`config.mk`:
```
export PLATFORM = asap7
export DESIGN_NAME = sync_fifo_ext
export DESIGN_NICKNAME = d
export VERILOG_FILES = /design/src/rtl/sync_fifo_ext.sv
export SDC_FILE = /design/constraint.sdc
export NUM_CORES = 1
export LEC_CHECK = 0
export BUFFER_PORTS_ARGS = -buffer_cell BUFx2_ASAP7_75t_R
export CAP_MARGIN = 20
export CORE_MARGIN = 1
export CORE_UTILIZATION = 30
export CORNER = TC
export DETAILED_ROUTE_END_ITERATION = 16
export GPL_ROUTABILITY_DRIVEN = 0
export PLACE_DENSITY = 0.56
export SKIP_CTS_REPAIR_TIMING = 1
export SLEW_MARGIN = 20
export SYNTH_ARGS = -nofsm -noshare
export SYNTH_HDL_FRONTEND = slang
export SYNTH_SLANG_ARGS = --single-unit
export TNS_END_PERCENT = 20
```
`constraint.sdc`:
```
# times in ps, capacitances in fF
create_clock -name clk -period 570 [get_ports clk]
set_input_delay 28.5 -clock clk [delete_from_list [all_inputs] [get_ports clk]]
set_output_delay 28.5 -clock clk [all_outputs]
set_load 5 [all_outputs]
```
`src/rtl/sync_fifo_ext.sv`:
```
// Synchronous FIFO with registered status flags and one-cycle error pulses.
// Define SYNC_FIFO_EXT_FWFT_EN for first-word-fall-through read mode.
//
// Ports:
//   clk          : clock; all state updates on the rising edge
//   rst_n        : synchronous active-low reset
//   wr_en        : write request, accepted when not full
//   data_in      : write data
//   rd_en        : read request, accepted when not empty
//   data_out     : read data (registered, or head entry in FWFT mode)
//   full, empty  : count==DEPTH / count==0
//   almost_full  : count>=AF_LEVEL
//   almost_empty : count<=AE_LEVEL
//   count        : current occupancy, 0..DEPTH
//   overflow     : one-cycle pulse after a rejected write
//   underflow    : one-cycle pulse after a rejected read
module sync_fifo_ext #(
  parameter int WIDTH    = 16,
  parameter int DEPTH    = 16,
  parameter int AF_LEVEL = DEPTH - 2,
  parameter int AE_LEVEL = 2
) (
  input  logic                   clk,
  input  logic                   rst_n,
  input  logic                   wr_en,
  input  logic [WIDTH-1:0]       data_in,
  input  logic                   rd_en,
  output logic [WIDTH-1:0]       data_out,
  output logic                   full,
  output logic                   empty,
  output logic                   almost_full,
  output logic                   almost_empty,
  output logic [$clog2(DEPTH):0] count,
  output logic                   overflow,
  output logic                   underflow
);

  localparam int AW = $clog2(DEPTH);
  localparam int CW = AW + 1;

  localparam logic [CW-1:0] FULL_L = CW'(DEPTH);
  localparam logic [CW-1:0] AF_L   = CW'(AF_LEVEL);
  localparam logic [CW-1:0] AE_L   = CW'(AE_LEVEL);

  logic [WIDTH-1:0] mem [DEPTH];

  logic [AW-1:0] wr_ptr_q, wr_ptr_d;
  logic [AW-1:0] rd_ptr_q, rd_ptr_d;
  logic [CW-1:0] count_q, count_d;
  logic          full_q, full_d;
  logic          empty_q, empty_d;
  logic          af_q, af_d;
  logic          ae_q, ae_d;
  logic          ovf_q, ovf_d;
  logic          unf_q, unf_d;
  logic          wr_acc;
  logic          rd_acc;

  // Acceptance looks only at the registered flags, so a read that frees
  // a slot never lets a same-cycle write into a full FIFO.
  always_comb begin
    wr_acc   = wr_en && !full_q;
    rd_acc   = rd_en && !empty_q;
    wr_ptr_d = wr_ptr_q;
    rd_ptr_d = rd_ptr_q;
    count_d  = count_q;
    if (wr_acc) wr_ptr_d = wr_ptr_q + AW'(1);
    if (rd_acc) rd_ptr_d = rd_ptr_q + AW'(1);
    count_d  = count_q + CW'(wr_acc) - CW'(rd_acc);
    full_d   = (count_d == FULL_L);
    empty_d  = (count_d == '0);
    af_d     = (count_d >= AF_L);
    ae_d     = (count_d <= AE_L);
    ovf_d    = wr_en && full_q;
    unf_d    = rd_en && empty_q;
  end

  always_ff @(posedge clk) begin
    if (!rst_n) begin
      wr_ptr_q <= '0;
      rd_ptr_q <= '0;
      count_q  <= '0;
      full_q   <= 1'b0;
      empty_q  <= 1'b1;
      af_q     <= (AF_L == '0);
      ae_q     <= 1'b1;
      ovf_q    <= 1'b0;
      unf_q    <= 1'b0;
    end else begin
      wr_ptr_q <= wr_ptr_d;
      rd_ptr_q <= rd_ptr_d;
      count_q  <= count_d;
      full_q   <= full_d;
      empty_q  <= empty_d;
      af_q     <= af_d;
      ae_q     <= ae_d;
      ovf_q    <= ovf_d;
      unf_q    <= unf_d;
    end
  end

  // Storage is not reset; stale entries are unreachable once the
  // pointers and count are cleared.
  always_ff @(posedge clk) begin
    if (rst_n && wr_acc) begin
      mem[wr_ptr_q] <= data_in;
    end
  end

`ifdef SYNC_FIFO_EXT_FWFT_EN
  // Head entry is presented directly; masked to zero while empty.
  assign data_out = empty_q ? '0 : mem[rd_ptr_q];
`else
  logic [WIDTH-1:0] dout_q;

  always_ff @(posedge clk) begin
    if (!rst_n) begin
      dout_q <= '0;
    end else if (rd_acc) begin
      dout_q <= mem[rd_ptr_q];
    end
  end

  assign data_out = dout_q;
`endif

  assign full         = full_q;
  assign empty        = empty_q;
  assign almost_full  = af_q;
  assign almost_empty = ae_q;
  assign count        = count_q;
  assign overflow     = ovf_q;
  assign underflow    = unf_q;

endmodule

```
==> results summary, run 1 <==
The worst hold-check slack came out at approximately 3.7 ps. Counting instances, the worst hold path has a depth of 3. The number of antenna-violating nets in the routed design came out at 0. The average instance area after synthesis is roughly 0.13 um^2. The beginning of the worst hold path is data_in[15]. The flow ran to the end, and the final reports show no timing, DRC or antenna violations. The multi-input combinational cells in the finished layout cover a total of around 95 um^2.

The cell area after synthesis is around 200 um^2. The setup TNS came out at 0 ps. The endpoint with the worst hold slack is mem[0][15]. The cell-internal power is between 0.001 and 0.0015 W. The count of endpoints failing hold in the final timing report came to 0.

The area added between synthesis and finish came out at 4.558%. The net switching power came out at around 0.00055 W. The number of nets in the finished design came out at 1468. The full die area came out at approximately 760 um^2. The global-route total usage across every layer came out at 0.06417. The max-cap violation count is 0.

STA classifies the critical path endpoint as a register. The clock transition time at the flip-flop clock pins of the worst setup and hold paths came out at between 15 and 20 ps. Counting flops with an async set or reset pin after synthesis yields a share of 0. The number of CTS-inserted buffers came out at 17. The share of total power dissipated in combinational logic is 0.297. For this block, the initial DRC count from the detailed router was 197. The library cell used most frequently in the layout, excluding fill and tap cells, is DFFHQNx1_ASAP7_75t_R.

The switching power share of the total is 0.3009. In this run the number of H-tree levels came out at 1. The floorplan step set the die width to 27.53 um. The proportion of power drawn by flip-flops and latches came out at 0.471. The final worst-path cycle share is 0.7399.

The static leakage power came out at between 150 and 200 nW. The buffer depth of the longest clock path is 3. Counting the fill cells in the layout gives approximately 2800. The first-pass GRT wire length came out at around 6.2 mm.

The worst-case reg-to-reg path depth is 7. Before antenna repair, the detailed router went through 3 iterations. Setup repair after global routing left no endpoint under its margin. The global-route congestion overflow total is 0. In this run the core area contains 94 standard-cell rows. Dividing the detail-routed wire length by the instance count gives about 2.4 um. The part of the power in the clock network is 0.231. In this run the standard cell core region covers roughly 650 um^2. The quantity of I/O buffers inserted on ports is 46. The end-of-flow core utilization came out at 0.3159. The synthesis warning total came out at 1. The final number of max-transition violations came out at 0. Using the TritonRoute via totals, the vias-per-cell ratio works out to about 7.4. The biggest area contributor in the post-synthesis netlist is DFFHQNx1_ASAP7_75t_R. Clock latency on the worst-skew pair, taken at its later pin, is between 80 and 90 ps. STA puts the critical path data arrival time at around 500 ps.

Sorting the synthesized cells by area gives the leading types as DFFHQNx1_ASAP7_75t_R 43%, NAND2x1_ASAP7_75t_R 11%, OA21x2_ASAP7_75t_R 8.4%, AO21x1_ASAP7_75t_R 7.3%, NOR2x1_ASAP7_75t_R 4.7%. Based on the critical path, the design can be clocked at up to approximately 2.4 GHz. In the routed design, unresolved DRC markers number 0. The via count of the first global-routing pass came out at 10790.

At the pin with the least slew margin, the transition time is approximately 230 ps. The sequential cell area fraction in the yosys report came out at 0.4341. The number of clock sinks is ~290. The library cell used as clock root buffer is BUFx8_ASAP7_75t_R.

The total of endpoints with negative setup slack in the final report came out at 0. The worst setup skew after layout is 8.192 ps. The most used flip-flop cell after synthesis is DFFHQNx1_ASAP7_75t_R. The startpoint identified for the worst register-to-register timing path is rd_ptr_q[0]. The data required time of the critical path came out at 641 ps. The number of placed I/O pins came out at 47. The area of all sequential standard cells is roughly 85 um^2.

The die is approximately 28 um tall. Detailed placement finished with a half-perimeter wire length of roughly 2.3 mm. The netlist uses 36 different library cells. The top cell types in the final layout, fill and taps aside, are 290 x DFFHQNx1_ASAP7_75t_R, 245 x NAND2x1_ASAP7_75t_R, 162 x AO21x1_ASAP7_75t_R, 161 x OA21x2_ASAP7_75t_R, 106 x NOR2x1_ASAP7_75t_R. The number of diodes added for antenna fixing came out at 0.

In this run the critical register-to-register path is captured at data_out[7]. Across all layers, the routed design uses about 13000 vias. The number of nets in the synthesized netlist is around 1500. The gate count after technology mapping is approximately 1500. The total wire length is 4.131 mm.

Entering global routing, the biggest net connects 147 pins. The critical path is of the reg2reg type. The flip-flop and latch count after synthesis came out at around 290. The time the final worst path needs with I/O delays and setup came out at 421.8 ps. The TritonCTS clock tree is built.

The tightest min-delay check is of the in2reg type. In this run the tightest slew margin relative to its limit is 0.2826. The share of synthesized area in the top cell type comes to 0.4341. Power spread over the standard cell area amounts to 9023 nW/um^2. Setup slack on the worst reg-to-reg path comes out at around 150 ps. The largest fanout on the critical path came out at 95. The effective utilization at floorplan came out at 0.3022. IR analysis of the VDD net gives a maximum drop of ~0.0031 V. Of the cells placed in the final design, the portion with a size suffix greater than 1 is 0.3043. The kind of start point of the critical path is a register.
[power by group through the flow]
stage | sequential [W] | combinational, W | clock [W]
2_1_floorplan | 0.000881 | 0.000502 | 0
3_3_place_gp | 0.000890 | 0.000537 | 0
3_5_place_dp | 0.000890 | 0.000539 | 0
4_1_cts | 0.000871 | 0.000542 | 0.000432
5_1_grt | 0.000875 | 0.000575 | 0.000448
6_report | 0.000869 | 0.000548 | 0.000426
[metrics by stage]
stage          setup slack, ps  std cells  total power (W)  area [um^2]
3_5_place_dp             181.5       1640         0.001430        195.7
3_3_place_gp             185.3       1640         0.001427        195.7
4_1_cts                  184.9       1668         0.001844        202.1
2_1_floorplan            198.4       1466         0.001383        195.5
6_report                 148.2       1692         0.001844        204.4
5_1_grt                  167.5       1692         0.001898        204.4
[routing by layer]
metal,routed length (um),share of wire,vias up,GRT usage
M7,0,0,-,0
M6,0,0,0,0
M5,76,0.018,0,0.01245
M4,262,0.063,53,0.009718
M3,1826,0.44,579,0.1194
M2,1966,0.48,7073,0.1717
M1,-,-,4839,-
[cell families after synthesis]
group           count (synthesis)  synth area share
fa+ha+maj                       1          0.001044
simple gates                  505            0.2321
compound gates                440            0.2444
xor+xnor                       10          0.008280
buf+inv                       219           0.07996
flops                         291            0.4341
[how the worst max path moves through the flow]
stage / from / end / slack, ps / cells after the start
after global routing: rd_ptr_q[0] / data_out[7] / 167 / 7
final: rd_ptr_q[0] / data_out[7] / 148 / 7
after floorplan: full / full / 198 / 9
after global placement: full / full / 185 / 9
after detailed placement: full / full / 182 / 9
after CTS: full / full / 185 / 9
[worst max-delay path, stage by stage (launching register included)]
cell	delay, ps
DFFHQNx3_ASAP7_75t_R	75
BUFx10_ASAP7_75t_R	34
BUFx24_ASAP7_75t_R	47
AND2x2_ASAP7_75t_R	57
AO21x1_ASAP7_75t_R	26
AOI221x1_ASAP7_75t_R	17
AO221x1_ASAP7_75t_R	46
AND3x1_ASAP7_75t_R	29
[final cells by class]
cell class | instances | area share
Sequential cell | 291 | 0.4154
Clock buffer | 25 | 0.02911
Inverter | 99 | 0.02140
Tap cell | 236 | 0.03367
Timing Repair Buffer | 82 | 0.03346
Clock inverter | 3 | 0.002283
Multi-Input combinational cell | 956 | 0.4647
[sequential cells by signal, indices dropped and copies added (netlist names)]
signal and count:
almost_empty 1, almost_full 1, count 5, data_out 16, empty 1, full 1, mem 256, overflow 1
rd_ptr_q 4, underflow 1, wr_ptr_q 4
[cell usage after synthesis (3+ instances only)]
cell type	instances
DFFHQNx1_ASAP7_75t_R	291
NAND2x1_ASAP7_75t_R	245
AO21x1_ASAP7_75t_R	162
OA21x2_ASAP7_75t_R	161
NOR2x1_ASAP7_75t_R	106
INVx1_ASAP7_75t_R	97
AND2x2_ASAP7_75t_R	70
BUFx2_ASAP7_75t_R	64
OA211x2_ASAP7_75t_R	64
OR3x1_ASAP7_75t_R	35
AOI221x1_ASAP7_75t_R	32
BUFx3_ASAP7_75t_R	28
AO221x1_ASAP7_75t_R	16
AND3x1_ASAP7_75t_R	15
BUFx6f_ASAP7_75t_R	15
BUFx4f_ASAP7_75t_R	10
AND3x2_ASAP7_75t_R	9
XNOR2x2_ASAP7_75t_R	9
OR3x2_ASAP7_75t_R	7
AND3x4_ASAP7_75t_R	4
AND5x1_ASAP7_75t_R	4
BUFx12f_ASAP7_75t_R	3
(Power assumes the default switching activity.)
==> run 2, diff against run 1 <==
==> constraint.sdc (replaced) <==
# times in ps, capacitances in fF
create_clock -name clk -period 435 [get_ports clk]
set_input_delay 21.75 -clock clk [delete_from_list [all_inputs] [get_ports clk]]
set_output_delay 21.75 -clock clk [all_outputs]
set_load 5 [all_outputs]
==> results summary, run 2 (synthesis results as in run 1) <==
Outcome: complete, no violations (unchanged). The kind of start point of the critical path is a register (unchanged). The highest ir drop seen on vdd is 0.005047 V (was 0.003070 V).

The first-pass detailed-route iteration total came out at 3 (unchanged). Unrepaired setup endpoints after global routing: false (unchanged). The maximum number of pins on one net before global-route repair came out at 85 (was 147). The type of the worst setup path is reg2reg (unchanged). The number of nets in the finished design came out at 1500 (was 1468). The worst hold-check slack is 4.085 ps (was 3.659 ps).

The area added between synthesis and finish came out at 5.565% (was 4.558%). The highest-delay cell along the critical path is DFFHQNx1_ASAP7_75t_R (was DFFHQNx3_ASAP7_75t_R). The number of standard-cell rows in the floorplan came to 94 (unchanged). The worst-case reg-to-reg path depth came to 9 (was 7).

The beginning of the worst hold path is data_in[5] (was data_in[15]). The most common library cell in the layout ignoring fill and taps is DFFHQNx1_ASAP7_75t_R (unchanged). The quantity of I/O buffers inserted on ports is 46 (unchanged). The first-pass GRT wire length is 6.290 mm (was 6.179 mm). The total of endpoints with negative setup slack in the final report was 0 (unchanged). The number of antenna-violating nets in the routed design is 0 (unchanged).

The via count of the first global-routing pass is 10840 (was 10790). The power density of the placed cells is 11770 nW/um^2 (was 9023 nW/um^2). The static leakage power came out at 186.9 nW (was 185.0 nW).

The worst hold path cell count is 3 (unchanged). The number of flip-flops in the largest register is 256 (unchanged). The number of clock sinks is 291 (unchanged). The HPWL after detailed placement is 2.318 mm (was 2.280 mm). The count of endpoints failing hold in the final timing report came out at 0 (unchanged). The setup TNS came out at 0 ps (unchanged).

The filler-free cell count of the finished design is 1723 (was 1692). The final number of max-transition violations came out at 0 (unchanged). The worst setup skew after layout is 8.171 ps (was 8.192 ps). The type of element capturing the critical path was a register (unchanged). The number of design-rule violations left by the first detailed-router iteration is 189 (was 197).

The number of placed I/O pins came out at 47 (unchanged). The routed length on M3 came to 1.863 mm (was 1.826 mm). The worst slew margin relative to its limit came out at 0.3742 (was 0.2826). The effective utilization at floorplan came out at 0.3022 (unchanged). The die boundary height is 27.53 um (unchanged). The total number of vias is 12740 (was 12540). The H-tree depth is 1 (unchanged). The number of CTS-inserted buffers came out at 17 (unchanged).

The start of the worst register-to-register path is full (was rd_ptr_q[0]). The global-route total usage across every layer is 0.06562 (was 0.06417). The insertion delay of the later-clocked pin in the worst-skew pair is 87 ps (about the same). The number of vias per cell was 7.392 (was 7.414). The number of diodes added for antenna fixing is 0 (unchanged). The global-route congestion overflow total came out at 0 (unchanged).

The post-layout total power came out at 0.002428 W (was 0.001844 W). The proportion of layout cells with a drive suffix above 1 is 0.3188 (was 0.3043). The time the final worst path needs with I/O delays and setup came out at 355.0 ps (was 421.8 ps). Commonest non-fill, non-tap cells in the layout: 290 x DFFHQNx1_ASAP7_75t_R, 245 x NAND2x1_ASAP7_75t_R, 162 x AO21x1_ASAP7_75t_R, 161 x OA21x2_ASAP7_75t_R, 106 x NOR2x1_ASAP7_75t_R (unchanged).

The max-cap violation count is 0 (unchanged). The buffer depth of the longest clock path came out at 3 (unchanged). The largest register by flop count is mem (unchanged). The floorplan core area came out at 646.9 um^2 (unchanged). The actual slew at the worst max-slew pin came out at 200.2 ps (was 229.6 ps). The clock transition time at the flip-flop clock pins of the worst setup and hold paths came out at 17 ps (was 18 ps). The longest individual stage delay on the worst path came out at 56 ps (was 75 ps). The largest fanout on the critical path came out at 5 (was 95). The TritonCTS clock tree is built (unchanged). Cells along the critical path: NAND2x1 -> XNOR2x2 -> NOR2x1 -> FAx1 -> AND4x1 -> AO21x1 -> XNOR2x2 -> NOR2x1 -> AND5x1 (was BUFx10 -> BUFx24 -> AND2x2 -> AO21x1 -> AOI221x1 -> AO221x1 -> AND3x1).

The M2 wire length came out at 2.094 mm (was 1.966 mm). The arrival time at the worst endpoint came out at 430 ps (was 493 ps). The fmax was 2.817 GHz (was 2.371 GHz). The library cell used as clock root buffer is BUFx8_ASAP7_75t_R (unchanged). The end-of-flow core utilization is 0.3190 (was 0.3159).

The capture point of the worst reg-to-reg path is full (was data_out[7]). The wire length on M4 was 257 um (was 262 um). The total wire length came out at 4.282 mm (was 4.131 mm). The instance count after placement with tap cells included came out at 1647 (was 1640). The final worst-path cycle share is 0.8160 (was 0.7399).

The type of the worst min-delay path is in2reg (unchanged). The routed wire length per instance is 2.485 um (was 2.441 um). The endpoint with the worst hold slack is mem[0][5] (was mem[0][15]). The width of the die is 27.53 um (unchanged). The full die area was 757.6 um^2 (unchanged). The register-to-register path setup slack is 80 ps (was 148 ps). The data required time of the critical path came out at 510 ps (was 641 ps). The number of DRC violations after detailed routing came out at 0 (unchanged).
-- run 2: cell count changes in the layout (fill, tap and decap cells not counted), sizes merged --
| cell | previous run | this run |
|---|---|---|
| BUF | 107 | 140 |
| INV | 101 | 100 |
| CKINVDC | 1 | 0 |
-- run 2: worst max path at each step --
stage	from	to	slack [ps]	depth (start not counted)
6_report	full	full	80	9
3_5_place_dp	full	full	77	9
4_1_cts	full	full	81	9
2_1_floorplan	full	full	63	9
5_1_grt	full	full	67	9
3_3_place_gp	full	full	79	9
-- run 2: worst max-delay path: cells and delay by family (launching register included) --
family / cells / cell delay (ps)
AO/OA/AOI/OAI: 1 / 18
XOR/XNOR: 2 / 79
adder cells (fa/ha/maj): 1 / 43
AND/OR/NAND/NOR: 5 / 146
flip-flops: 1 / 56
-- run 2: cell type report --
cell class              count  area [um^2]
multi-input cells         956        94.97
clock inverters             1      0.07290
flip-flops and latches    291        84.88
fillers                  2884        440.5
clock buffers              26        6.328
repair buffers            114        8.821
inverters                  99        4.374
well taps                 236        6.882
-- run 2: where the power goes --
part           switching [W]  internal, W  total [W]
registers           0.000106      0.00104    0.00114
logic               0.000344     0.000369   0.000713
clock network       0.000271     0.000301   0.000572
-- run 2: stage by stage --
step	cell area, um^2	setup slack, ps
6_report	206.3	80.04
5_1_grt	206.3	67.25
2_1_floorplan	195.5	63.42
4_1_cts	202.8	81.31
3_3_place_gp	196.4	79.45
3_5_place_dp	196.4	76.94
-- run 2: per-layer routing --
| layer | part of all wire | GRT usage | vias to the layer above |
|---|---|---|---|
| M2 | 0.49 | 0.1824 | 7266 |
| M4 | 0.060 | 0.009920 | 47 |
| M6 | 0 | 0 | 0 |
| M1 | - | - | 4901 |
| M7 | 0 | 0 | - |
| M3 | 0.44 | 0.1171 | 523 |
| M5 | 0.016 | 0.01193 | 0 |
==> run 3, diff against run 2 <==
==> constraint.sdc (replaced) <==
# times in ps, capacitances in fF
create_clock -name clk -period 353 [get_ports clk]
set_input_delay 17.65 -clock clk [delete_from_list [all_inputs] [get_ports clk]]
set_output_delay 17.65 -clock clk [all_outputs]
set_load 5 [all_outputs]
==> results summary, run 3 (synthesis results as in run 1) <==
The most common library cell in the layout ignoring fill and taps was DFFHQNx1_ASAP7_75t_R (unchanged). The time the final worst path needs with I/O delays and setup came out at 338.1 ps (was 355.0 ps). The instance count after placement with tap cells included is 1676 (was 1647).

The worst setup skew after layout is 7.755 ps (was 8.171 ps). The kind of cell adding the most delay to the critical path is simple AND/OR/NAND/NOR gates (unchanged). The final number of max-transition violations came out at 0 (unchanged). The effective utilization at floorplan came out at 0.3022 (unchanged). The area added between synthesis and finish came out at 6.900% (was 5.565%). The number of CTS-inserted buffers came out at 17 (unchanged). The number of clock sinks came out at 291 (unchanged). The largest register by flop count is mem (unchanged).

The data required time of the critical path came out at 424 ps (was 510 ps). The total of endpoints with negative setup slack in the final report was 0 (unchanged). The longest individual stage delay on the worst path is 64 ps (was 56 ps). The library cell used as clock root buffer is BUFx8_ASAP7_75t_R (unchanged).

The first-pass detailed-route iteration total is 2 (was 3). The H-tree depth is 1 (unchanged). The final design instance area without fill came to 208.9 um^2 (was 206.3 um^2). The type of the worst min-delay path is in2reg (unchanged). The wire length on M4 came out at 281 um (was 257 um).

The fmax came out at 2.958 GHz (was 2.817 GHz). The M2 wire length is 1.960 mm (was 2.094 mm). The final worst-path cycle share came out at 0.9577 (was 0.8160).

Outcome: complete, no violations (unchanged). The number of nets in the finished design is 1527 (was 1500). The end-of-flow core utilization is 0.3230 (was 0.3190).

The static leakage power came out at 194.2 nW (was 186.9 nW). The number of design-rule violations left by the first detailed-router iteration came out at 221 (was 189). The number of standard-cell rows in the floorplan is 94 (unchanged).

The proportion of layout cells with a drive suffix above 1 came out at 0.3300 (was 0.3188). The type of the worst setup path is reg2reg (unchanged). Commonest non-fill, non-tap cells in the layout: 290 x DFFHQNx1_ASAP7_75t_R, 245 x NAND2x1_ASAP7_75t_R, 162 x AO21x1_ASAP7_75t_R, 161 x OA21x2_ASAP7_75t_R, 106 x NOR2x1_ASAP7_75t_R (unchanged). The filler-free cell count of the finished design is 1748 (was 1723). The via count of the first global-routing pass came out at 10950 (was 10840). The TritonCTS clock tree is built (unchanged). The instance area at placement was 199.7 um^2 (was 196.4 um^2).

The routed length on M3 is 1.916 mm (was 1.863 mm). The worst slew margin relative to its limit is 0.5466 (was 0.3742). The register-to-register path setup slack was 15 ps (was 80 ps). The worst hold path cell count came out at 5 (was 3). The global-route congestion overflow total came out at 0 (unchanged). The largest fanout on the critical path came out at 4 (was 5). The number of placed I/O pins is 47 (unchanged). The highest ir drop seen on vdd came out at 0.005611 V (was 0.005047 V). The total buffers and inverters traversed by the critical path came out at 1 (was 0). The insertion delay of the later-clocked pin in the worst-skew pair is 88 ps (was 87 ps). The buffer depth of the longest clock path is 3 (unchanged).

The maximum number of pins on one net before global-route repair came out at 69 (was 85). The first-pass GRT wire length came out at 6.254 mm (was 6.290 mm). The number of gates on the worst path with buffers counted is 10 (was 9). The full die area is 757.6 um^2 (unchanged). The post-layout total power is 0.002963 W (was 0.002428 W).

The highest-delay cell along the critical path is DFFHQNx1_ASAP7_75t_R (unchanged). The global-route total usage across every layer is 0.06517 (was 0.06562). The quantity of I/O buffers inserted on ports is 46 (unchanged).

The floorplan core area came out at 646.9 um^2 (unchanged). Unrepaired setup endpoints after global routing: false (unchanged). The number of vias per cell came to 7.279 (was 7.392).

The max-cap violation count was 0 (unchanged). The worst hold-check slack came out at 2.310 ps (was 4.085 ps). The number of antenna-violating nets in the routed design is 0 (unchanged).

The HPWL after detailed placement is 2.532 mm (was 2.318 mm). The worst-case reg-to-reg path depth came out at 10 (was 9). The type of element capturing the critical path is a register (unchanged). The power density of the placed cells is 14180 nW/um^2 (was 11770 nW/um^2). The actual slew at the worst max-slew pin came out at 145.1 ps (was 200.2 ps). The number of diodes added for antenna fixing is 0 (unchanged).

The number of DRC violations after detailed routing is 0 (unchanged). The arrival time at the worst endpoint came out at 410 ps (was 430 ps). The library cell appearing most often on the critical path is NOR2x1_ASAP7_75t_R.

The highest layer used for signal routing was M5 (unchanged). The routed wire length per instance is 2.428 um (was 2.485 um). The total number of vias came out at 12720 (was 12740).

The total wire length was 4.244 mm (was 4.282 mm). The die boundary height is 27.53 um (unchanged). The width of the die is 27.53 um (unchanged). The count of endpoints failing hold in the final timing report came out at 0 (unchanged). The number of flip-flops in the largest register was 256 (unchanged). The kind of start point of the critical path was a register (unchanged). The clock transition time at the flip-flop clock pins of the worst setup and hold paths came out at 16 ps (was 17 ps). Cells along the critical path: NAND2x2 -> XNOR2x2 -> NOR2x1 -> FAx1 -> BUFx3 -> NOR2x1 -> AO21x1 -> XNOR2x2 -> NOR2x1 -> AND5x1 (was NAND2x1 -> XNOR2x2 -> NOR2x1 -> FAx1 -> AND4x1 -> AO21x1 -> XNOR2x2 -> NOR2x1 -> AND5x1).
[run 3: metrics by stage]
| stage | TNS, ps | setup WS (ps) |
|---|---|---|
| final | 0 | 14.94 |
| after global routing | 0 | 2.191 |
| after CTS | 0 | 16.48 |
| after detailed placement | 0 | 14.86 |
| after global placement | 0 | 13.43 |
| after floorplan | -9.093 | -9.093 |
[run 3: layer usage]
metal  up-vias  GRT usage
M7           -          0
M6           0          0
M5           0    0.01277
M4          45    0.01012
M3         531     0.1231
M2        7194     0.1720
M1        4954          -
[run 3: path summary, 6_finish.rpt]
check,startpoint,endpoint
worst max-delay path,empty,full
worst min-delay path,wr_en,overflow
worst max register to register,empty,full
worst min register to register,mem[9][10],mem[9][10]
[run 3: cell type report]
| type | count | area, um^2 |
|---|---|---|
| clock buffer | 22 | 5.599 |
| clock inverter | 3 | 0.2624 |
| fill | 2916 | 437.9 |
| inverter | 99 | 4.374 |
| multi-input combinational | 956 | 94.97 |
| sequential | 291 | 84.88 |
| tap | 236 | 6.882 |
| timing repair buffer | 141 | 11.97 |
[run 3: worst reg2reg max path, stage delays in order, from the launching register on]
cell and delay [ps]:
DFFHQNx1_ASAP7_75t_R 64, NAND2x2_ASAP7_75t_R 22, XNOR2x2_ASAP7_75t_R 40, NOR2x1_ASAP7_75t_R 15
FAx1_ASAP7_75t_R 24, BUFx3_ASAP7_75t_R 28, NOR2x1_ASAP7_75t_R 10, AO21x1_ASAP7_75t_R 21
XNOR2x2_ASAP7_75t_R 43, NOR2x1_ASAP7_75t_R 15, AND5x1_ASAP7_75t_R 43
[run 3: power breakdown]
| part | internal (W) | total (W) | switching, W |
|---|---|---|---|
| combinational | 0.000461 | 0.000890 | 0.000429 |
| sequential | 0.00128 | 0.00140 | 0.000126 |
| clock | 0.000334 | 0.000669 | 0.000336 |
| total | 0.00207 | 0.00296 | 0.000891 |
